<file path="src/rtl/layer_weight_loader.sv">
// layer_weight_loader: streams weight words into a row memory with async read.
// Define LAYER_LOADER_CHECKSUM_EN to add a running checksum output.
module layer_weight_loader #(
  parameter int w_size      = 8,
  parameter int neurons_in  = 4,
  parameter int neurons_out = 2
) (
  input  logic                          clk,
  input  logic                          rst,
  input  logic                          start,
  input  logic [w_size-1:0]             in_data,
  input  logic                          in_valid,
  output logic                          in_ready,
  output logic                          busy,
  output logic                          done,
  input  logic [neurons_in-1:0]         addr,
`ifdef LAYER_LOADER_CHECKSUM_EN
  output logic [neurons_out*w_size-1:0] data,
  output logic [w_size-1:0]             checksum
`else
  output logic [neurons_out*w_size-1:0] data
`endif
);

  localparam int row_w = neurons_out * w_size;
  localparam int depth = 1 << neurons_in;
  localparam int wcw   = (neurons_out > 1) ? $clog2(neurons_out) : 1;

  localparam logic [wcw-1:0]        last_k   = wcw'(neurons_out - 1);
  localparam logic [neurons_in-1:0] last_row = '1;

  localparam logic [1:0] S_IDLE = 2'd0;
  localparam logic [1:0] S_LOAD = 2'd1;
  localparam logic [1:0] S_DONE = 2'd2;

  logic [1:0]            state;
  logic [1:0]            nxt;
  logic [wcw-1:0]        word_cnt;
  logic [neurons_in-1:0] row_cnt;
  logic [row_w-1:0]      buf_q;
  logic [row_w-1:0]      row_full;
  logic [row_w-1:0]      mem [depth];

  logic is_idle;
  logic is_load;
  logic is_done;
  logic go;
  logic accept;
  logic last_word;
  logic final_word;

  assign is_idle    = (state == S_IDLE);
  assign is_load    = (state == S_LOAD);
  assign is_done    = (state == S_DONE);
  assign go         = start & (is_idle | is_done);
  assign accept     = is_load & in_valid;
  assign last_word  = (word_cnt == last_k);
  assign final_word = accept & last_word & (row_cnt == last_row);

  assign in_ready = is_load;
  assign busy     = is_load;
  assign done     = is_done;
  assign data     = mem[addr];

  // Next state; start is only honoured outside LOAD.
  always_comb begin
    nxt = state;
    unique case (1'b1)
      is_load: nxt = final_word ? S_DONE : S_LOAD;
      is_done: nxt = go ? S_LOAD : S_DONE;
      default: nxt = go ? S_LOAD : S_IDLE;
    endcase
  end

  // State register.
  always_ff @(posedge clk) begin
    if (rst) begin
      state <= S_IDLE;
    end else begin
      state <= nxt;
    end
  end

  // Word/row counters; row_cnt wraps to 0 on the final write.
  always_ff @(posedge clk) begin
    if (rst) begin
      word_cnt <= '0;
      row_cnt  <= '0;
    end else if (go) begin
      word_cnt <= '0;
      row_cnt  <= '0;
    end else if (accept) begin
      if (last_word) begin
        word_cnt <= '0;
        row_cnt  <= row_cnt + 1'b1;
      end else begin
        word_cnt <= word_cnt + 1'b1;
      end
    end
  end

  // Row buffer holds all but the last word of the row being filled.
  always_ff @(posedge clk) begin
    if (rst) begin
      buf_q <= '0;
    end else if (accept && !last_word) begin
      for (int k = 0; k < neurons_out - 1; k++) begin
        if (word_cnt == wcw'(k)) begin
          buf_q[k*w_size +: w_size] <= in_data;
        end
      end
    end
  end

  // Completed row: buffered words plus the word arriving now.
  always_comb begin
    row_full = buf_q;
    row_full[(neurons_out-1)*w_size +: w_size] = in_data;
  end

  // Row memory: cleared on reset, written once per completed row.
  always_ff @(posedge clk) begin
    if (rst) begin
      for (int r = 0; r < depth; r++) begin
        mem[r] <= '0;
      end
    end else if (accept && last_word) begin
      mem[row_cnt] <= row_full;
    end
  end

`ifdef LAYER_LOADER_CHECKSUM_EN
  // Running modulo sum of words accepted since the last load began.
  always_ff @(posedge clk) begin
    if (rst) begin
      checksum <= '0;
    end else if (go) begin
      checksum <= '0;
    end else if (accept) begin
      checksum <= checksum + in_data;
    end
  end
`endif

endmodule
</file>
<file path="config.mk">
export PLATFORM = asap7
export DESIGN_NAME = layer_weight_loader
export DESIGN_NICKNAME = d
export VERILOG_FILES = /design/src/rtl/layer_weight_loader.sv
export SDC_FILE = /design/constraint.sdc
export NUM_CORES = 1
export LEC_CHECK = 0
export BUFFER_PORTS_ARGS = -buffer_cell BUFx2_ASAP7_75t_R
export CAP_MARGIN = 20
export CORE_MARGIN = 1.5
export CORE_UTILIZATION = 25
export CORNER = TC
export CTS_BUF_LIST = BUFx16f_ASAP7_75t_R
export CTS_CLUSTER_DIAMETER = 25
export CTS_CLUSTER_SIZE = 25
export DETAILED_ROUTE_END_ITERATION = 6
export SLEW_MARGIN = 20
export SYNTH_ARGS = -nofsm -noshare
export SYNTH_HDL_FRONTEND = slang
export SYNTH_SLANG_ARGS = --single-unit
export TNS_END_PERCENT = 20
</file>
<file path="constraint.sdc">
# times in ps, capacitances in fF
create_clock -name clk -period 380 [get_ports clk]
set_input_delay 19 -clock clk [delete_from_list [all_inputs] [get_ports clk]]
set_output_delay 19 -clock clk [all_outputs]
set_load 1 [all_outputs]
</file>
Word-level counts from Yosys, hierarchy flattened
Memories as Yosys holds them, arrays and structs flattened.
Cells that the tools add are included.
- input bits: 16
- RAM bits: 256
- memories: 1
- output and inout port bits: 19
- logic and storage cells: 37
- flip-flop bits (word level): 15
- memories (memory ; depth ; width ; read ports ; clocked after Yosys merged registers in ; wr ports ; RTL line ; source):
    mem ; 16 ; 16 ; 1 ; 0 ; 16 ; 42 ; logic [row_w-1:0] mem [depth];
- bitwise operators: 6
- muxes and demuxes: 13
- reduce and logical (&&, ||, !) cells: 8
- add/subtract/negate cells: 2
- eq/ne operators: 3
- operator list (kind ; number):
    $mux 16 ; 1
    $reduce_or 16->1 ; 1
    $mux 1 ; 8
    $add 4x1->4 const B ; 1
    $and 1x1->1 ; 4
    $eq 4x4->1 const B ; 1
    $mux 2 ; 2
    $mux 4 ; 1
    $pmux 2 s2 ; 1
    $reduce_and 2->1 ; 2
    $eq 2x1->1 const B ; 1
    $eq 2x2->1 const B ; 1
    $logic_and 1x1->1 ; 2
    $logic_not 2->1 ; 1
    $reduce_or 2->1 ; 1
    $add 1x1->1 const B ; 1
    $logic_not 1->1 ; 1
    $not 1->1 ; 1
    $or 1x1->1 ; 1

Depth between registers and ports, before layout
Gate-level depths: netlist of run 1.
- depth after elaboration: 8
- mapped depth: 7
- gate-level depth less buffers: 4

Worst setup path after synthesis of run 1
No wires, ideal clock.
- kind: register -> register
- from: register row_cnt[1]
- to: memory mem[11][10] (netlist name)
- arrival time: 263.1 ps
- stages on the path, launching flop included: 7
- clock period less this slack: 283.3 ps
- slack: 96.7 ps
- buffers on the path: 2
- data required time: 359.8 ps
- library setup time: 20.2 ps
- cells stage by stage: DFFHQNx1 -> OR2x2 -> OR5x1 -> BUFx2 -> BUFx2 -> OAI21x1 -> OA211x2
- RTL lines (item ; RTL line ; source):
    start: declaration ; 39 ; logic [neurons_in-1:0] row_cnt;
    start signal: assignment ; 95 ; row_cnt <= row_cnt + 1'b1;
    end: declaration ; 42 ;

==> impl_metrics.tcl, run 1 <==
set metrics [dict create \
    run_status "complete, no violations" \
    num_antenna_cells 0 \
    clock-sinks 271 \
    start_util 0.251 \
    yosysMostFrequentCell "DFFHQNx1" \
    wl_m2_um 2150 \
    critPathKind "reg2reg" \
    nets 1538 \
    die_w_um 31.5 \
    yosysTopAreaCell "DFFHQNx1" \
    hold_violations 0 \
    synth_compound_area_frac 0.281 \
    via_per_inst 8.29 \
    worst_slew_pin_slew_ps 214 \
    yosys-top-cells-count "271 x DFFHQNx1, 177 x NOR2x1, 160 x OA211x2" \
    ys.flop_type "DFFHQNx1" \
    wl_per_cell_um 3.00 \
    cp-end-kind "register" \
    area_growth_pct 4.90 \
    dieArea_um2 991 \
    synth_fa_ha_area_frac 0 \
    grt_max_degree 100 \
    grt_use_total 0.0620 \
    htree_levels 1 \
    skew_ps 7.74 \
    synthCells 1571 \
    synth_nets 1587 \
    slew-limit-headroom 0.331 \
    cpMaxStageDelayCell "OR4x1" \
    cp_cell_sequence "INVx1, OR5x1, OR4x1, AO22x1" \
    preCtsSetupSlack_ps 58.2 \
    peakVddDrop_uv 5670 \
    ant_nets 0 \
    drt-initial-drc-count 389 \
    cts_tree "built" \
    rsz0062_at_grt "false" \
    num_vias 14800 \
    io_pins 35 \
    fill_cells 3477 \
    synth_cell_types 29 \
    hp-class "in2reg" \
    cts.reportedPaths.clkPinSlew_ps 18 \
    seq_area_um2 79.0 \
    dr.pass1.iters 4 \
    clk_latency_ps 70 \
    numPortBuffers 34 \
    cp_max_fo 16 \
    synth-warning-count 1 \
    postCtsSetupBuffers 0 \
    wirelength_um 5360 \
    post_dp_cell_area_um2 206 \
    cp_data_required_time_ps 441 \
    layout_min_cycle_time_ps 333 \
    cts_root_buffer "BUFx16f" \
    cts_buffer_depth 3 \
    gp_congestion 0.559 \
    dieHeight_um 31.5 \
    syn_area_um2 203 \
    synth_comb_area_leader "compound AO/OA/AOI/OAI gates" \
    cp_num_buf_inv 1 \
    final_util 0.264 \
    ys_ff_latch 271 \
    setup_tns_ps 0 \
    period_share 0.876 \
    drv_cap 0 \
    overflow 0 \
    netlist.area_leader.share 0.390 \
    cts_inserted_buffers 14 \
    remaining_drc_errors 0 \
    slew_viol_final 0 \
    async_flop_share 0 \
    std_cell_rows 105 \
    setup_slack_ps 47.0 \
    synthXorXnorAreaFrac 0.00158 \
    first_global_vias 13000 \
    wl_m3_um 2600 \
    design_area_um2 213 \
    setup_viol 0 \
    cpPeakStageDelay_ps 97 \
    multi_input_area_um2 105 \
    fp.coreArea_um2 807 \
    power_density_nw_per_um2 7360 \
    worstSetupStartpointType "register" \
    cts-resized-gates 0 \
    max_freq_mhz 3000 \
    dr_wl_m4_um 504 \
    cp.arrival_ps 394 \
    syn-mean-instance-area_um2 0.129 \
    crit_family "simple AND/OR/NAND/NOR gates" \
    synth_simple_gate_area_frac 0.235 \
    synthTopCellsByArea "DFFHQNx1 39%, OA211x2 9.2%, NOR2x1 7.6%" \
    dp_hpwl_um 3280 \
    p_leak_nw 187 \
    drive_gt1_frac 0.278 \
    grt_pass1_wl_um 7790 \
    yosysSeqAreaShare 0.390 \
]
-- state kept, by name (all words and copies together), names as in the netlist --
register / cells
mem: 256
buf_q: 8
row_cnt: 4
state: 2
last_word: 1
-- routing by layer --
layer  up-vias  track usage  part of all wire
M5           2      0.00693             0.017
M4          77       0.0119             0.094
M6           2     0.000620           0.00093
M2        8321        0.152              0.40
M3         980        0.127              0.49
M7           -     0.000446           0.00075
M1        5424            -                 -
-- what timing repair did --
item | CTS | global route
endpoints found under the setup margin | 0 | 0
endpoints found under the hold margin | 21 | 0
hold buffers | 12 | 0
-- through the flow --
stage / total power [mW] / hold slack [ps] / std cells
global placement: 1.03 / 53.9 / 1756
floorplan: 0.999 / 31.7 / 1571
finish: 1.57 / 6.55 / 1785
global route: 1.59 / 4.07 / 1785
detailed placement: 1.03 / 54.8 / 1756
CTS: 1.57 / 0.553 / 1784
-- where the power goes --
group / leakage, nW / switching, mW / internal [mW] / total, mW
sequential: 59.3 / 0.0133 / 0.847 / 0.860
clock: 7.75 / 0.288 / 0.276 / 0.564
combinational: 120 / 0.0823 / 0.0595 / 0.142
-- cell type report --
cell class              count  share of cell area
clock buffers              15              0.0226
well taps                 263              0.0361
inverters                 147              0.0304
clock inverters             1            0.000343
flip-flops and latches    271               0.372
repair buffers            101              0.0454
multi-input cells         987               0.494
-- cell families after synthesis --
kind of cell    Yosys count
compound gates          455
buf+inv                 313
flops                   271
simple gates            530
xor+xnor                  2
-- cells in the final DEF, fill, tap and decap left out, types with 33 or more instances in the layout --
cell / n
OAI21x1: 56
BUFx3: 38
AND3x1: 55
OR4x1: 73
NAND2x1: 147
OA21x2: 33
NOR2x1: 177
OR2x2: 36
INVx1: 145
BUFx2: 44
AO22x1: 109
OA211x2: 160
DFFHQNx1: 271
-- worst paths after layout --
path	startpoint	to	depth (start not counted)	slack, ps
setup / recovery	state[1]	mem[13][4]	4	47
hold / removal	in_data[3]	mem[15][11]	2	7
setup reg to reg	state[1]	mem[13][4]	4	47
hold reg to reg	mem[15][6]	mem[15][6]	1	55
No activity file was read; power rests on OpenSTA's default activity.
==> run 2, diff against run 1 <==
--- a/config.mk
+++ b/config.mk
@@ -14,6 +14,7 @@
 export CTS_CLUSTER_DIAMETER = 25
 export CTS_CLUSTER_SIZE = 25
 export DETAILED_ROUTE_END_ITERATION = 6
+export GPL_TIMING_DRIVEN = 0
 export SLEW_MARGIN = 20
 export SYNTH_ARGS = -nofsm -noshare
 export SYNTH_HDL_FRONTEND = slang
==> run 2 against run 1 <==
Via count up 7.9%. Sequential cell count unchanged. Clock skew down 1.2 ps. Combinational power up 22%. Worst hold slack better by 1.5 ps. Critical path depth up 2.
==> impl_metrics.tcl, run 2 (synthesis results as in run 1) <==
set metrics [dict create \
    slew_viol_final 0 \
    slew-limit-headroom 0.713 \
    fp.coreArea_um2 807 \
    power_mw 1.59 \
    dp_hpwl_um 4900 \
    intPower_mw 1.19 \
    grt_use_total 0.0752 \
    p_sw_mw 0.406 \
    multi_input_area_um2 105 \
    top_regs "mem (256), buf_q (8), row_cnt (4)" \
    power_density_nw_per_um2 7300 \
    setup_tns_ps 0 \
    via_per_inst 8.45 \
    period_share 0.880 \
    worst_slew_pin_slew_ps 91.8 \
    crit_path_end "mem[5][15]" \
    hp-class "in2reg" \
    ff2ff_setup_slack_ps 46 \
    dieHeight_um 31.5 \
    hold_path_depth 3 \
    wirelength_um 6510 \
    std_cell_rows 105 \
    numPortBuffers 32 \
    clock-sinks 271 \
    io_pins 35 \
    seqPwrFrac 0.535 \
    htree_levels 1 \
    max_freq_mhz 2990 \
    area_growth_pct 7.63 \
    rr_endpoint "mem[5][15]" \
    dr.pass1.iters 4 \
    cp-end-kind "register" \
    postCtsSetupBuffers 0 \
    top_register "mem" \
    drive_gt1_frac 0.324 \
    largest_register_ffs 256 \
    rsz0062_at_grt "false" \
    num_vias 16000 \
    nets 1643 \
    skew_ps 6.52 \
    wl_per_cell_um 3.45 \
    dp_cells 1866 \
    final_util 0.270 \
    run_status "complete, no violations" \
    r2r-start "state[0]" \
    critPathKind "reg2reg" \
    finalNonFillerCells 1890 \
    cts_inserted_buffers 14 \
    peakVddDrop_uv 3190 \
    remaining_drc_errors 0 \
    cts.reportedPaths.clkPinSlew_ps 19 \
    fill_cells 3578 \
    layout_min_cycle_time_ps 334 \
    die_w_um 31.5 \
    drv_cap 0 \
    startpoint "state[0]" \
    cp_data_required_time_ps 436 \
    setup_slack_ps 45.7 \
    cts_tree "built" \
    cp.arrival_ps 390 \
    seq_area_um2 79.0 \
    num_antenna_cells 0 \
    overflow 0 \
    p_leak_nw 192 \
    gp_congestion 0.610 \
    hold_violations 0 \
    mostFrequentLayoutCells "271 x DFFHQNx1, 195 x BUFx2, 177 x NOR2x1" \
    final_common_cell "DFFHQNx1" \
    cp_max_fo 10 \
    cts_buffer_depth 3 \
    grt_pass1_wl_um 9020 \
    clk_latency_ps 70 \
    cts_root_buffer "BUFx16f" \
    drt-initial-drc-count 511 \
    start_util 0.251 \
    p_sw_frac 0.255 \
    cts-resized-gates 0 \
    ant_nets 0 \
    preCtsSetupSlack_ps 54.7 \
    first_global_vias 13300 \
    grt_max_degree 26 \
    clockPowerShare 0.356 \
    dieArea_um2 991 \
    setup_viol 0 \
    r2r_cells 6 \
    worstSetupStartpointType "register" \
    comb_power_share 0.109 \
]
==> run 2: cell types whose count changed in the layout (fill, tap and decap cells not counted), sizes merged <==
| cell | before | now |
|---|---|---|
| BUF | 116 | 221 |
==> run 2: layout make-up <==
type / count / share of cell area
Buffer: 166 / 0.0563
Clock buffer: 15 / 0.0221
Clock inverter: 1 / 0.000334
Timing Repair Buffer: 40 / 0.0134
Tap cell: 263 / 0.0351
Inverter: 147 / 0.0295
Multi-Input combinational cell: 987 / 0.481
Sequential cell: 271 / 0.362
==> run 2: worst min path at each step <==
stage	start	to	slack, ps
2_1_floorplan	start	state[0]	32
3_3_place_gp	start	state[0]	54
3_5_place_dp	start	state[0]	54
4_1_cts	in_data[1]	mem[2][9]	4
5_1_grt	in_data[1]	mem[2][9]	5
6_report	in_data[1]	mem[10][9]	8
==> run 2: through the flow <==
| step | cell area (um^2) | hold WS [ps] |
|---|---|---|
| after global placement | 213 | 53.7 |
| after CTS | 218 | 3.60 |
| after detailed placement | 213 | 54.1 |
| final | 218 | 8.01 |
| after floorplan | 203 | 31.7 |
| after global routing | 218 | 5.49 |
==> run 2: repair_timing <==
| item | CTS | global route |
|---|---|---|
| hold buffers | 8 | 0 |
| endpoints found under the setup margin | 0 | 0 |
| endpoints found under the hold margin | 26 | 0 |
==> run 2: power by group through the flow <==
stage	sequential, mW	clock (mW)	combinational (mW)
floorplan	0.883	0	0.117
global placement	0.884	0	0.169
detailed placement	0.884	0	0.169
CTS	0.855	0.565	0.171
global route	0.850	0.589	0.177
finish	0.852	0.567	0.173
==> run 2: critical path, cell delays in order (launching register included) <==
cell and delay, ps:
DFFHQNx1 75, INVx1 32, AND5x1 62, AND3x1 30, BUFx2 34, BUFx2 44, AO22x1 32
==> run 2: per-layer routing <==
metal / wire, um / GRT usage
M7: 0 / 0
M6: 3 / 0
M5: 162 / 0.0135
M4: 860 / 0.0243
M3: 3110 / 0.152
M2: 2380 / 0.174
